## src/rtl/mem_bus_arbiter_if.sv

```systemverilog
// Bundle of the two requester ports and the memory-side bus shared by mem_bus_arbiter.
// The slave modport is the arbiter's view; master is the environment (requesters plus memory).
interface mem_bus_arbiter_if;
    logic        i_p0_DV;
    logic [2:0]  i_p0_bhw;
    logic [31:0] i_p0_address;
    logic [31:0] i_p0_data;
    logic        i_p0_write_notread;
    logic [31:0] o_p0_resp_data;
    logic        o_p0_resp_DV;
    logic        o_p0_overflow;

    logic        i_p1_DV;
    logic [2:0]  i_p1_bhw;
    logic [31:0] i_p1_address;
    logic [31:0] i_p1_data;
    logic        i_p1_write_notread;
    logic [31:0] o_p1_resp_data;
    logic        o_p1_resp_DV;
    logic        o_p1_overflow;

    logic [2:0]  o_mem_bhw;
    logic [31:0] o_mem_address;
    logic [31:0] o_mem_data;
    logic        o_mem_write_notread;
    logic        o_mem_DV;
    logic        i_mem_DV;
    logic [31:0] i_mem_data;

    // All strobes (*_DV) are single-cycle pulses; there is no ready/backpressure,
    // a request arriving at an occupied slot is dropped and flagged by o_pN_overflow.
    modport slave (
        input  i_p0_DV, i_p0_bhw, i_p0_address, i_p0_data, i_p0_write_notread,
        output o_p0_resp_data, o_p0_resp_DV, o_p0_overflow,
        input  i_p1_DV, i_p1_bhw, i_p1_address, i_p1_data, i_p1_write_notread,
        output o_p1_resp_data, o_p1_resp_DV, o_p1_overflow,
        output o_mem_bhw, o_mem_address, o_mem_data, o_mem_write_notread, o_mem_DV,
        input  i_mem_DV, i_mem_data
    );

    modport master (
        output i_p0_DV, i_p0_bhw, i_p0_address, i_p0_data, i_p0_write_notread,
        input  o_p0_resp_data, o_p0_resp_DV, o_p0_overflow,
        output i_p1_DV, i_p1_bhw, i_p1_address, i_p1_data, i_p1_write_notread,
        input  o_p1_resp_data, o_p1_resp_DV, o_p1_overflow,
        input  o_mem_bhw, o_mem_address, o_mem_data, o_mem_write_notread, o_mem_DV,
        output i_mem_DV, i_mem_data
    );
endinterface

```

## src/rtl/mem_bus_arbiter.sv

```systemverilog
// Two-port round-robin arbiter for a single memory bus: one buffered request per port,
// one outstanding memory transaction, watchdog abort when memory never answers.
module mem_bus_arbiter #(
    parameter int unsigned TIMEOUT_CYCLES = 1024,
    parameter logic [31:0] TIMEOUT_DATA   = 32'hDEAD_BEEF
) (
    input  logic             i_clk,
    input  logic             i_rst_n,
    mem_bus_arbiter_if.slave bus,
    output logic             o_busy,
    output logic             o_timeout,
    output logic             state_dbg
);
    localparam int TW = $clog2(TIMEOUT_CYCLES);
    localparam logic [TW-1:0] TIMER_LAST = TW'(TIMEOUT_CYCLES - 1);

    typedef enum logic {S_IDLE = 1'b0, S_WAIT = 1'b1} state_t;

    typedef struct packed {
        logic [2:0]  bhw;
        logic [31:0] address;
        logic [31:0] data;
        logic        write_notread;
    } req_t;

    state_t        state, state_next;
    req_t          in_req [2];
    logic [1:0]    in_dv;
    req_t          slot [2];
    logic [1:0]    slot_valid;
    logic          owner;
    logic          last_grant;
    logic [TW-1:0] timer;

    logic          grant, winner, resp_hit, timeout_hit;
    logic [1:0]    take;

    req_t          mem_q;
    logic          mem_dv_q, timeout_q;
    logic [1:0]    resp_dv_q, overflow_q;
    logic [31:0]   resp_data_q [2];

    assign in_dv     = {bus.i_p1_DV, bus.i_p0_DV};
    assign in_req[0] = {bus.i_p0_bhw, bus.i_p0_address, bus.i_p0_data, bus.i_p0_write_notread};
    assign in_req[1] = {bus.i_p1_bhw, bus.i_p1_address, bus.i_p1_data, bus.i_p1_write_notread};

    always_ff @(posedge i_clk or negedge i_rst_n) begin
        if (!i_rst_n) state <= S_IDLE;
        else          state <= state_next;
    end

    always_comb begin
        state_next = state;
        case (state)
            S_IDLE:  if (|slot_valid) state_next = S_WAIT;
            S_WAIT:  if (bus.i_mem_DV || timer == TIMER_LAST) state_next = S_IDLE;
            default: state_next = S_IDLE;
        endcase
    end

    // Decisions for the current edge; a response on the threshold cycle wins over the watchdog.
    always_comb begin
        grant       = 1'b0;
        winner      = 1'b0;
        resp_hit    = 1'b0;
        timeout_hit = 1'b0;
        case (state)
            S_IDLE: begin
                grant  = |slot_valid;
                winner = (&slot_valid) ? ~last_grant : slot_valid[1];
            end
            S_WAIT: begin
                resp_hit    = bus.i_mem_DV;
                timeout_hit = !bus.i_mem_DV && (timer == TIMER_LAST);
            end
            default: ;
        endcase
        take = grant ? (winner ? 2'b10 : 2'b01) : 2'b00;
    end

    // A new request may refill a slot on the same edge the slot is handed to memory.
    always_ff @(posedge i_clk or negedge i_rst_n) begin
        if (!i_rst_n) begin
            slot_valid <= '0;
            overflow_q <= '0;
            for (int p = 0; p < 2; p++) slot[p] <= '0;
        end else begin
            for (int p = 0; p < 2; p++) begin
                overflow_q[p] <= in_dv[p] && slot_valid[p] && !take[p];
                if (in_dv[p] && (!slot_valid[p] || take[p])) begin
                    slot[p]       <= in_req[p];
                    slot_valid[p] <= 1'b1;
                end else if (take[p]) begin
                    slot_valid[p] <= 1'b0;
                end
            end
        end
    end

    always_ff @(posedge i_clk or negedge i_rst_n) begin
        if (!i_rst_n) begin
            mem_q          <= '0;
            mem_dv_q       <= 1'b0;
            owner          <= 1'b0;
            last_grant     <= 1'b1;
            timer          <= '0;
            resp_dv_q      <= '0;
            resp_data_q[0] <= '0;
            resp_data_q[1] <= '0;
            timeout_q      <= 1'b0;
        end else begin
            mem_dv_q  <= grant;
            timeout_q <= timeout_hit;
            resp_dv_q <= '0;
            if (grant) begin
                mem_q <= slot[winner];
                owner <= winner;
                timer <= '0;
            end else if (state == S_WAIT) begin
                timer <= timer + TW'(1);
            end
            if (resp_hit || timeout_hit) begin
                resp_dv_q[owner]   <= 1'b1;
                resp_data_q[owner] <= resp_hit ? bus.i_mem_data : TIMEOUT_DATA;
                last_grant         <= owner;
            end
        end
    end

    assign bus.o_mem_bhw           = mem_q.bhw;
    assign bus.o_mem_address       = mem_q.address;
    assign bus.o_mem_data          = mem_q.data;
    assign bus.o_mem_write_notread = mem_q.write_notread;
    assign bus.o_mem_DV            = mem_dv_q;
    assign bus.o_p0_resp_DV        = resp_dv_q[0];
    assign bus.o_p1_resp_DV        = resp_dv_q[1];
    assign bus.o_p0_resp_data      = resp_data_q[0];
    assign bus.o_p1_resp_data      = resp_data_q[1];
    assign bus.o_p0_overflow       = overflow_q[0];
    assign bus.o_p1_overflow       = overflow_q[1];
    assign o_busy                  = (state == S_WAIT);
    assign o_timeout               = timeout_q;
    assign state_dbg               = state;
endmodule

```

## src/flat_wrapper.sv

```systemverilog
// flat-port wrapper written by rule: the top's interface ports become plain ports
module mem_bus_arbiter_flat 
#(
    parameter int unsigned TIMEOUT_CYCLES = 1024,
    parameter logic [31:0] TIMEOUT_DATA   = 32'hDEAD_BEEF
)
  (i_clk, i_rst_n, o_busy, o_timeout, state_dbg, bus_i_p0_DV, bus_i_p0_bhw, bus_i_p0_address, bus_i_p0_data, bus_i_p0_write_notread, bus_o_p0_resp_data, bus_o_p0_resp_DV, bus_o_p0_overflow, bus_i_p1_DV, bus_i_p1_bhw, bus_i_p1_address, bus_i_p1_data, bus_i_p1_write_notread, bus_o_p1_resp_data, bus_o_p1_resp_DV, bus_o_p1_overflow, bus_o_mem_bhw, bus_o_mem_address, bus_o_mem_data, bus_o_mem_write_notread, bus_o_mem_DV, bus_i_mem_DV, bus_i_mem_data);
  mem_bus_arbiter_if bus_i ();
  input  logic i_clk;
  input  logic i_rst_n;
  output logic o_busy;
  output logic o_timeout;
  output logic state_dbg;
  input wire logic [$bits(bus_i.i_p0_DV)-1:0] bus_i_p0_DV;
  input wire logic [$bits(bus_i.i_p0_bhw)-1:0] bus_i_p0_bhw;
  input wire logic [$bits(bus_i.i_p0_address)-1:0] bus_i_p0_address;
  input wire logic [$bits(bus_i.i_p0_data)-1:0] bus_i_p0_data;
  input wire logic [$bits(bus_i.i_p0_write_notread)-1:0] bus_i_p0_write_notread;
  output wire logic [$bits(bus_i.o_p0_resp_data)-1:0] bus_o_p0_resp_data;
  output wire logic [$bits(bus_i.o_p0_resp_DV)-1:0] bus_o_p0_resp_DV;
  output wire logic [$bits(bus_i.o_p0_overflow)-1:0] bus_o_p0_overflow;
  input wire logic [$bits(bus_i.i_p1_DV)-1:0] bus_i_p1_DV;
  input wire logic [$bits(bus_i.i_p1_bhw)-1:0] bus_i_p1_bhw;
  input wire logic [$bits(bus_i.i_p1_address)-1:0] bus_i_p1_address;
  input wire logic [$bits(bus_i.i_p1_data)-1:0] bus_i_p1_data;
  input wire logic [$bits(bus_i.i_p1_write_notread)-1:0] bus_i_p1_write_notread;
  output wire logic [$bits(bus_i.o_p1_resp_data)-1:0] bus_o_p1_resp_data;
  output wire logic [$bits(bus_i.o_p1_resp_DV)-1:0] bus_o_p1_resp_DV;
  output wire logic [$bits(bus_i.o_p1_overflow)-1:0] bus_o_p1_overflow;
  output wire logic [$bits(bus_i.o_mem_bhw)-1:0] bus_o_mem_bhw;
  output wire logic [$bits(bus_i.o_mem_address)-1:0] bus_o_mem_address;
  output wire logic [$bits(bus_i.o_mem_data)-1:0] bus_o_mem_data;
  output wire logic [$bits(bus_i.o_mem_write_notread)-1:0] bus_o_mem_write_notread;
  output wire logic [$bits(bus_i.o_mem_DV)-1:0] bus_o_mem_DV;
  input wire logic [$bits(bus_i.i_mem_DV)-1:0] bus_i_mem_DV;
  input wire logic [$bits(bus_i.i_mem_data)-1:0] bus_i_mem_data;
  assign bus_i.i_p0_DV = bus_i_p0_DV;
  assign bus_i.i_p0_bhw = bus_i_p0_bhw;
  assign bus_i.i_p0_address = bus_i_p0_address;
  assign bus_i.i_p0_data = bus_i_p0_data;
  assign bus_i.i_p0_write_notread = bus_i_p0_write_notread;
  assign bus_o_p0_resp_data = bus_i.o_p0_resp_data;
  assign bus_o_p0_resp_DV = bus_i.o_p0_resp_DV;
  assign bus_o_p0_overflow = bus_i.o_p0_overflow;
  assign bus_i.i_p1_DV = bus_i_p1_DV;
  assign bus_i.i_p1_bhw = bus_i_p1_bhw;
  assign bus_i.i_p1_address = bus_i_p1_address;
  assign bus_i.i_p1_data = bus_i_p1_data;
  assign bus_i.i_p1_write_notread = bus_i_p1_write_notread;
  assign bus_o_p1_resp_data = bus_i.o_p1_resp_data;
  assign bus_o_p1_resp_DV = bus_i.o_p1_resp_DV;
  assign bus_o_p1_overflow = bus_i.o_p1_overflow;
  assign bus_o_mem_bhw = bus_i.o_mem_bhw;
  assign bus_o_mem_address = bus_i.o_mem_address;
  assign bus_o_mem_data = bus_i.o_mem_data;
  assign bus_o_mem_write_notread = bus_i.o_mem_write_notread;
  assign bus_o_mem_DV = bus_i.o_mem_DV;
  assign bus_i.i_mem_DV = bus_i_mem_DV;
  assign bus_i.i_mem_data = bus_i_mem_data;
  mem_bus_arbiter #(.TIMEOUT_CYCLES(TIMEOUT_CYCLES), .TIMEOUT_DATA(TIMEOUT_DATA)) u_core (.i_clk(i_clk), .i_rst_n(i_rst_n), .bus(bus_i), .o_busy(o_busy), .o_timeout(o_timeout), .state_dbg(state_dbg));
endmodule
```

## config.mk

```make
export PLATFORM = asap7
export DESIGN_NAME = mem_bus_arbiter_flat
export DESIGN_NICKNAME = d
export VERILOG_FILES = /design/src/rtl/mem_bus_arbiter_if.sv /design/src/rtl/mem_bus_arbiter.sv /design/src/flat_wrapper.sv
export SDC_FILE = /design/constraint.sdc
export NUM_CORES = 1
export LEC_CHECK = 0
export ABC_AREA = 0
export ABC_CLOCK_PERIOD_IN_PS = 460
export BUFFER_PORTS_ARGS = -buffer_cell BUFx2_ASAP7_75t_R
export CAP_MARGIN = 30
export CORE_MARGIN = 1.5
export CORE_UTILIZATION = 31
export CORNER = TC
export CTS_CLUSTER_SIZE = 12
export DETAILED_ROUTE_END_ITERATION = 12
export SETUP_SLACK_MARGIN = 30.0
export SYNTH_ARGS = -nofsm -noshare
export SYNTH_HDL_FRONTEND = slang
export SYNTH_SLANG_ARGS = --single-unit
```

## constraint.sdc

```tcl
# times in ps, capacitances in fF
create_clock -name i_clk -period 460 [get_ports i_clk]
set_input_delay 46 -clock i_clk [delete_from_list [all_inputs] [get_ports i_clk]]
set_output_delay 46 -clock i_clk [all_outputs]
set_load 2 [all_outputs]
```

==> results of run 1 <==
path summary, 6_finish.rpt:
check	start	slack [ps]	cells past startpoint	endpoint
worst max register to register	u_core.o_busy$_DFF_PN0_	86	6	u_core.slot[42]$_DFFE_PN0P_
max in group asynchronous	i_rst_n	332	6	u_core.slot[121]$_DFFE_PN0P_
worst min register to register	u_core.bus.o_p1_resp_data[3]$_DFFE_PN0P_	57	1	u_core.bus.o_p1_resp_data[3]$_DFFE_PN0P_
min in group asynchronous	i_rst_n	19	5	u_core.slot[101]$_DFFE_PN0P_
worst min-delay path	bus_i_p1_data[31]	5	4	u_core.slot[32]$_DFFE_PN0P_
worst max-delay path	u_core.o_busy$_DFF_PN0_	86	6	u_core.slot[42]$_DFFE_PN0P_
layer usage:
metal | routed length (um) | up-vias | track usage (%)
M1 | - | 5856 | -
M2 | 2040 | 8965 | 19.0
M3 | 2740 | 1169 | 17.3
M4 | 628 | 244 | 2.41
M5 | 270 | 0 | 2.28
M6 | 0 | 0 | 0
M7 | 0 | - | 0
flip-flops by register name, summed over array words and instances, names as in the netlist, 2 cells and up:
signal,flops
u_core.bus.o_mem_bhw,3
u_core.bus.o_mem_address,32
u_core.resp_dv_q,2
u_core.slot_valid,2
u_core.timer,10
u_core.overflow_q,2
u_core.bus.o_p0_resp_data,32
u_core.bus.o_mem_data,32
u_core.slot,136
u_core.bus.o_p1_resp_data,32
what timing repair did:
action,in CTS,in global routing
hold buffers,310,6
endpoints found under the hold margin,295,6
endpoints found under the setup margin,0,0
area by class of cell:
type / instances / area [um^2]
repair buffers: 661 / 50.0
fillers: 2960 / 359
flip-flops and latches: 289 / 110
tie cells: 289 / 12.6
multi-input cells: 639 / 63.9
well taps: 184 / 5.37
inverters: 297 / 13.1
clock inverters: 1 / 0.146
clock buffers: 30 / 8.94
through the flow:
stage | power (mW) | cells
after floorplan | 2.05 | 1621
after global placement | 2.35 | 2041
after detailed placement | 2.36 | 2043
after CTS | 3.17 | 2384
after global routing | 3.27 | 2390
final | 3.16 | 2390
worst max-delay path, stage by stage, from the launching register on:
cell,delay [ps]
DFFASRHQNx1,109
AND2x2,40
AO31x2,47
BUFx6f,44
NOR2x1,27
AO21x1,27
BUFx2,20
synth_stat cells:
cell type and n:
AO21x1 203, DFFASRHQNx1 289, AO31x2 1, NAND2x2 1, OR4x2 1, AND3x1 8
AND2x2 5, NOR3x1 1, NAND3x2 1, INVx3 2, AOI21x1 1, AO21x2 10
INVx1 293, AOI22x1 14, OAI21x1 4, OR5x1 3, AO32x1 17, BUFx6f 6
NOR2x2 1, BUFx2 81, OA211x2 137, OA21x2 38, OR3x1 35, BUFx12f 3
NOR2x1 82, TIEHIx1 1, INVx2 2, OAI22x1 1, OR2x2 3, NAND2x1 1
XNOR2x2 1, OR4x1 70, BUFx4f 1, BUFx3 16
cell usage in the layout, fill, tap and decap left out, drive strengths merged, types with 2 or more instances in the layout:
master	instances
AND2	5
AND3	8
AO21	213
AO32	17
AOI22	14
BUF	691
DFFASRHQN	289
INV	298
NAND2	2
NOR2	83
OA21	38
OA211	137
OAI21	4
OR2	3
OR3	35
OR4	71
OR5	3
TIEHI	289
logic make-up after synthesis:
family | count (synthesis)
AOI/OAI and AO/OA | 426
and+or+nand+nor | 212
other | 1
buffers and inverters | 404
DFF | 289
xor gates and xnor gates | 1
report_power, final:
group          total (mW)  internal, mW  switching [mW]
Sequential           1.25          1.12           0.137
Clock               0.699         0.411           0.288
Combinational        1.21         0.588           0.617
==> out/results.ini, run 1 <==
[timing]
rsz0062_at_grt = false
period_needed_ps = 374
worst_pin_slew_ps = 198
hold_ws_ps = 4.72
hold_violations = 0
max_freq_mhz = 2670
drv_slew = 0
finalWorstSetupSlack_ps = 85.5
tns_ps = 0
max_slew_margin_pct = 38.0
fin_crit_sh_pct = 81.4
finalSetupViolCount = 0
skew_ps = 10.2

[setup_path]
path_class = reg -> reg
required_ps = 547
crit_path_end_kind = register
worstPathArrival_ps = 462
critPathLaunchType = register
cp_max_fo = 48

[logic_synthesis]
synth_seq_cells = 289
ys_seq_area_share_pct = 56.0
synth_comb_area_leader = compound AO/OA/AOI/OAI gates
yosys.area_share.simple_pct = 10.3
syn_avg_cell_area_um2 = 0.147
synthXorXnorAreaFrac_pct = 0.0820
yosys.area.top_type = DFFASRHQNx1
synth.distinct_cells = 34
synth.top_cell.area_share_pct = 56.0
synth-compound-area-share_pct = 22.3
yosys_warnings = 1
synthCells = 1333
synth_adder_area_share_pct = 0
synth_area_leaders = DFFASRHQNx1 56%, AO21x1 9.1%, OA211x2 8.2%
syn_area_um2 = 196

[routing]
first_pass_iters = 4
viasPerCell = 6.79
drt.antenna.violating_nets = 0
vias = 16234
wirelength_um = 5680
drt-initial-drc-count = 347
drcViolationCount = 0
wire_per_inst_um = 2.37

[finish]
final_area_um2 = 264
antenna_cells = 0
fin_util_pct = 42.3
drive_gt1_share_pct = 40.6
areaGrowthSynthToFinish_pct = 34.7
fin_nets = 2378

[cts]
clock-sinks = 289
cts_tree = built
cts_buffers = 28
cts_buffer_depth = 3
root_buffer = BUFx8
post-cts-setup-buffers = 0
ctsHtreeMaxLevel = 1
clk_pin_slew_ps = 13
clkLatencyLatePin_ps = 98

[floorplan]
rows = 92
coreArea_um2 = 622
io-pin-count = 313
start_util_pct = 31.4
die_y_um = 28.1
die_w_um = 28.1
die_area_um2 = 791

[placed_design]
hpwl_um = 3630
dpl-instance-area_um2 = 231
place_congestion = 0.554
io_buffers = 312
pre_cts_slack_ps = 101

[outcome]
status = complete, no violations

[grt]
grt_pass1_vias = 15224
grtUsageTotal_pct = 8.38
grt_pass1_wl_um = 8560
grt-ovfl-total = 0
grt_max_degree = 89

[pwr]
powerDensity_nw_per_um2 = 12000
p_leak_nw = 178
peakVddDrop_mv = 3.02

[job]
maxCapViolCount = 0

[hold_path]
hold_class = in -> reg

(Power assumes the default switching activity.)
==> run 2: changes to the inputs <==
ABC_CLOCK_PERIOD_IN_PS = 346   (was 460)
clock period = 346 ps   (was 460 ps; I/O delays follow)
==> run 2 against run 1 <==
Routed wire length is 2.6% higher. Total power is 35% higher. Maximum frequency is 21% higher. Register-to-register slack worse by 50 ps. Worst hold slack better by 0.28 ps. Critical path type unchanged.
==> out/results.ini, run 2 (synthesis gave the netlist of run 1 again) <==
[cts]
cts_buffers = 28  ; unchanged
ctsHtreeMaxLevel = 1  ; unchanged
clock-sinks = 289  ; unchanged
root_buffer = BUFx8
cts_buffer_depth = 3  ; unchanged
cts_tree = built
clk_pin_slew_ps = 12  ; about the same
clkLatencyLatePin_ps = 97  ; about the same

[floorplan]
start_util_pct = 31.4  ; unchanged
die_area_um2 = 791  ; unchanged
io-pin-count = 313  ; unchanged
coreArea_um2 = 622  ; unchanged
die_w_um = 28.1  ; unchanged
die_y_um = 28.1  ; unchanged
rows = 92  ; unchanged

[grt]
grt_pass1_vias = 15737  ; +3.4%
grtUsageTotal_pct = 8.58  ; +0.20 points
grt-ovfl-total = 0  ; unchanged
grt_pass1_wl_um = 8790  ; +2.7%
grt_max_degree = 90  ; +1.1%

[finish]
areaGrowthSynthToFinish_pct = 38.6
final_common_cell = BUFx2
drive_gt1_share_pct = 43.2  ; +2.6 points
fin_nets = 2477  ; +4.2%
final_cell_mix = 720 x BUFx2, 292 x INVx1, 289 x DFFASRHQNx1, 289 x TIEHIx1, 203 x AO21x1
largest_register_ffs = 136  ; unchanged
final_area_um2 = 271  ; +2.9%
antenna_cells = 0  ; unchanged
top_register = u_core.slot

[setup_path]
required_ps = 419  ; -128 ps
critPathLaunchType = register
r2r_start = u_core.o_busy$_DFF_PN0_
crit_path_end_kind = register
r2r_end = u_core.slot[19]$_DFFE_PN0P_
cp_max_fo = 48  ; unchanged
critical_path.endpoint = u_core.slot[19]$_DFFE_PN0P_
path_class = reg -> reg
ff2ff_setup_slack_ps = 36  ; -50 ps
worstPathArrival_ps = 383  ; -78 ps
reg2reg_depth = 7  ; +1
crit_start = u_core.o_busy$_DFF_PN0_

[placed_design]
hpwl_um = 3690  ; +1.5%
dpl-instance-area_um2 = 232  ; +0.10%
io_buffers = 312  ; unchanged
place_congestion = 0.556  ; +0.25%

[pwr]
finalPower_mw = 4.25  ; +35%
peakVddDrop_mv = 4.15  ; +38%
p_leak_nw = 186  ; +4.5%
powerDensity_nw_per_um2 = 15700  ; +31%

[routing]
wirelength_um = 5820  ; +2.6%
wire_per_inst_um = 2.34  ; -1.5%
drcViolationCount = 0  ; unchanged
drt.antenna.violating_nets = 0  ; unchanged
drt-initial-drc-count = 466  ; +34%
vias = 16829  ; +3.7%
wl_m4_um = 661  ; +5.3%
wl_m2_um = 2090  ; +2.6%
first_pass_iters = 4  ; unchanged
wl_m3_um = 2800  ; +2.2%
viasPerCell = 6.76  ; -0.46%

[timing]
tns_ps = 0  ; unchanged
fin_crit_sh_pct = 89.7  ; +8.3 points
hold_violations = 0  ; unchanged
drv_slew = 0  ; unchanged
skew_ps = 8.64  ; -1.56 ps
max_freq_mhz = 3220  ; +21%
finalSetupViolCount = 0  ; unchanged
max_slew_margin_pct = 2.93  ; -35 points
rsz0062_at_grt = false
worst_pin_slew_ps = 311  ; +112 ps
period_needed_ps = 310  ; -64.1 ps

[hold_path]
hold_class = in -> reg

[job]
maxCapViolCount = 0  ; unchanged

[outcome]
status = complete, no violations

==> run 2: changes by cell type in the layout (fill, tap and decap cells not counted) <==
cell	delta
BUFx16f	-2
BUFx6f	+12
BUFx3	-5
BUFx4	+1
BUFx2	+93
==> run 2: report_power, final <==
part	leakage, nW	internal (mW)	total (mW)	switching, mW
Sequential	50.2	1.48	1.66	0.180
Clock	14.3	0.546	0.930	0.383
Combinational	122	0.821	1.66	0.840
==> run 2: worst min path at each step <==
stage / start / to / slack, ps / cells after the start
finish: bus_i_p0_data[15] / u_core.slot[84]$_DFFE_PN0P_ / 5 / 4
global route: bus_i_p0_data[15] / u_core.slot[84]$_DFFE_PN0P_ / 0.4 / 4
CTS: bus_i_p0_address[28] / u_core.slot[129]$_DFFE_PN0P_ / 0.007 / 4
detailed placement: i_rst_n / u_core.bus.o_p1_resp_data[5]$_DFFE_PN0P_ / 44 / 1
global placement: i_rst_n / u_core.bus.o_p0_resp_data[5]$_DFFE_PN0P_ / 46 / 1
floorplan: i_rst_n / u_core.last_grant$_DFFE_PN1P_ / 8 / 0
==> run 2: through the flow <==
step	utilization (%)	std cells	setup slack [ps]	hold slack [ps]
5_1_grt	43.6	2489	30.5	0.435
4_1_cts	43.5	2483	38.2	0.00738
3_3_place_gp	37.2	2045	43.9	46.2
3_5_place_dp	37.2	2045	41.3	44.1
6_report	43.6	2489	35.7	5.00
2_1_floorplan	-	1621	85.8	7.93
==> run 2: worst max-delay path, stage by stage, from the launching register on <==
cell	delay (ps)
DFFASRHQNx1	64
BUFx3	32
AND2x2	23
AO31x2	34
BUFx10	37
NOR2x1	22
AO21x1	21
BUFx2	19
==> run 2: per-layer routing <==
layer | share of wire [%] | vias to the layer above | track usage [%]
M1 | - | 6054 | -
M6 | 0.034 | 0 | 0
M4 | 11 | 234 | 2.42
M3 | 48 | 1317 | 17.8
M2 | 36 | 9222 | 19.4
M7 | 0 | - | 0
M5 | 4.6 | 2 | 2.22
==> run 2: area by class of cell <==
class	instances	area (um^2)
Fill cell	2992	351
Sequential cell	289	110
Multi-Input combinational cell	639	63.9
Timing Repair Buffer	760	57.5
Inverter	297	13.1
Tie cell	289	12.6
Clock buffer	30	8.94
Tap cell	184	5.37
Clock inverter	1	0.146
==> run 2: what timing repair did <==
action / in CTS / in global routing
endpoints found under the hold margin: 293 / 3
hold buffers: 406 / 3
setup buffers: 1 / 3
setup endpoints to repair: 2 / 80
gates cloned: 0 / 0
==> run 3: changes to the inputs <==
CORE_UTILIZATION = 56   (was 31)
PLACE_DENSITY = 0.82   (was not set)
==> run 3 against run 2 <==
The flow now finishes with violations (negative hold slack). Design area is 2.1% lower. Flip-flop and latch count is the same. Highest routed layer is now M7. Clock power decreased by 13%. Maximum frequency down 4.1%. Critical path depth down 2. First-iteration DRC count decreased by 12%.
==> out/results.ini, run 3 (synthesis gave the netlist of run 1 again) <==
[floorplan]
rows = 68  ; -26%
io-pin-count = 313  ; unchanged
die_area_um2 = 470  ; -41%
die_y_um = 21.7  ; -23%
coreArea_um2 = 342  ; -45%
die_w_um = 21.7  ; -23%
start_util_pct = 57.2  ; +26 points

[timing]
max_freq_mhz = 3090  ; -4.1%
skew_ps = 7.69  ; -0.945 ps
tns_ps = 0  ; unchanged
rsz0062_at_grt = false
max_slew_margin_pct = 43.1  ; +40 points
finalSetupViolCount = 0  ; unchanged
period_needed_ps = 323  ; +13.1 ps
worst_pin_slew_ps = 182  ; -129 ps
hold_ws_ps = -0.200  ; -5.20 ps
finalWorstSetupSlack_ps = 22.5  ; -13.1 ps
fin_crit_sh_pct = 93.5  ; +3.8 points
drv_slew = 0  ; unchanged
hold_violations = 1  ; +1

[pwr]
powerDensity_nw_per_um2 = 15500  ; -1.5%
peakVddDrop_mv = 4.85  ; +17%
p_leak_nw = 179  ; -3.7%

[placed_design]
io_buffers = 312  ; unchanged
pre_cts_slack_ps = 12.5  ; -28.8 ps
place_congestion = 0.599  ; +7.8%
hpwl_um = 3450  ; -6.5%

[setup_path]
critPathMaxStageDelay_ps = 82  ; +18 ps
cp_cell_sequence = BUFx10 -> OA21x2 -> BUFx5 -> OA211x2 -> AO21x1
crit_path_end_kind = register
cp_max_fo = 48  ; unchanged
crit_slowest_cell = DFFASRHQNx1
worstPathArrival_ps = 408  ; +24 ps
critPathLaunchType = register
required_ps = 430  ; +11 ps
path_class = reg -> reg

[routing]
wire_per_inst_um = 2.33  ; -0.33%
wl_m2_um = 1610  ; -23%
wl_m4_um = 852  ; +29%
vias = 17054  ; +1.3%
first_pass_iters = 4  ; unchanged
drt-initial-drc-count = 411  ; -12%
viasPerCell = 7.06  ; +4.5%
wl_m3_um = 2910  ; +3.8%
wirelength_um = 5630  ; -3.3%
drcViolationCount = 0  ; unchanged
drt.antenna.violating_nets = 0  ; unchanged

[grt]
m2_usage_pct = 29.7  ; +10 points
grtUsageTotal_pct = 13.8  ; +5.2 points
use_m4_pct = 3.83  ; +1.4 points
grt_max_degree = 79  ; -12%
grt-ovfl-total = 0  ; unchanged
grt_pass1_wl_um = 8530  ; -2.9%
grt_pass1_vias = 15560  ; -1.1%
grt_busiest_layer = M3
use_m3_pct = 30.1  ; +12 points

[job]
maxCapViolCount = 0  ; unchanged

[finish]
drive_gt1_share_pct = 42.5  ; -0.67 points
fin_util_pct = 77.6  ; +34 points
register_area_um2 = 110  ; unchanged
antenna_cells = 0  ; unchanged
areaGrowthSynthToFinish_pct = 35.7
fillers = 1447  ; -52%
top_register = u_core.slot
largest_register_ffs = 136  ; unchanged
fin_nets = 2429  ; -1.9%
multi_input_area_um2 = 63.9  ; unchanged
final_cell_mix = 671 x BUFx2, 292 x INVx1, 289 x DFFASRHQNx1, 289 x TIEHIx1, 203 x AO21x1
final_common_cell = BUFx2

[cts]
cts_buffers = 36  ; +29%
cts_tree = built
clock-sinks = 289  ; unchanged
clkLatencyLatePin_ps = 94  ; -2 ps
cts_buffer_depth = 3  ; unchanged
clk_pin_slew_ps = 16  ; +4 ps
root_buffer = BUFx4
ctsHtreeMaxLevel = 2  ; +1

[outcome]
failed_checks = negative hold slack
status = finished, violations left

[hold_path]
hold_class = in -> async

## run 3: changes by cell type in the layout (fill, tap and decap cells not counted), sizes merged
cell     delta
BUF        -29
CKINVDC     +1
INV         +1
## run 3: layout make-up
cell class	instances	share of cell area (%)
repair buffers	704	20.1
clock inverters	3	0.187
flip-flops and latches	289	41.3
inverters	297	4.94
multi-input cells	639	24.1
clock buffers	57	3.16
tie cells	289	4.76
well taps	136	1.49
## run 3: timing repair
item,in CTS,in global routing
cloned,0,1
pin swaps,0,5
hold buffers,343,6
endpoints found under the hold margin,283,7
setup buffers,2,5
setup endpoints to repair,54,99
## run 3: power by group
part           leakage [nW]  total (mW)  switching [mW]  internal, mW
Sequential             50.2        1.67           0.191          1.48
Clock                  11.3       0.809           0.357         0.453
Combinational           118        1.62           0.840         0.785
## run 3: critical path, delay by kind of cell (launching register included)
family                 cells  cell delay (ps)
buffers and inverters      2               72
AOI/OAI and AO/OA          3              117
DFF                        1               82
## run 3: layer usage
metal,up-vias,share of wire (%)
M7,-,0.089
M6,2,0
M5,4,4.5
M4,286,15
M3,1816,52
M2,8967,29
M1,5979,-
## run 3: stage by stage
step | std cells | power [mW] | instance area, um^2 | hold slack [ps]
2_1_floorplan | 1621 | 2.73 | 208 | 7.93
3_5_place_dp | 1997 | 3.12 | 230 | 54.7
3_3_place_gp | 1997 | 3.10 | 230 | 56.2
6_report | 2414 | 4.10 | 265 | -0.200
5_1_grt | 2414 | 4.22 | 265 | -0.0367
4_1_cts | 2402 | 4.05 | 264 | 0.423
## run 3: final timing paths
check                                                         startpoint                                        end  slack, ps  cells after the start
worst min register to register  u_core.bus.o_p0_resp_data[2]$_DFFE_PN0P_   u_core.bus.o_p0_resp_data[2]$_DFFE_PN0P_         57                      1
worst min-delay path                                             i_rst_n        u_core.bus.o_mem_bhw[0]$_DFFE_PN0P_       -0.2                      4
min in group i_clk                                    bus_i_mem_data[11]  u_core.bus.o_p1_resp_data[11]$_DFFE_PN0P_          5                      4
max in group asynchronous                                        i_rst_n              u_core.last_grant$_DFFE_PN1P_        271                      4
worst max-delay path                    u_core.slot_valid[1]$_DFFE_PN0P_               u_core.slot[119]$_DFFE_PN0P_         23                      5
worst max register to register          u_core.slot_valid[1]$_DFFE_PN0P_               u_core.slot[119]$_DFFE_PN0P_         23                      5
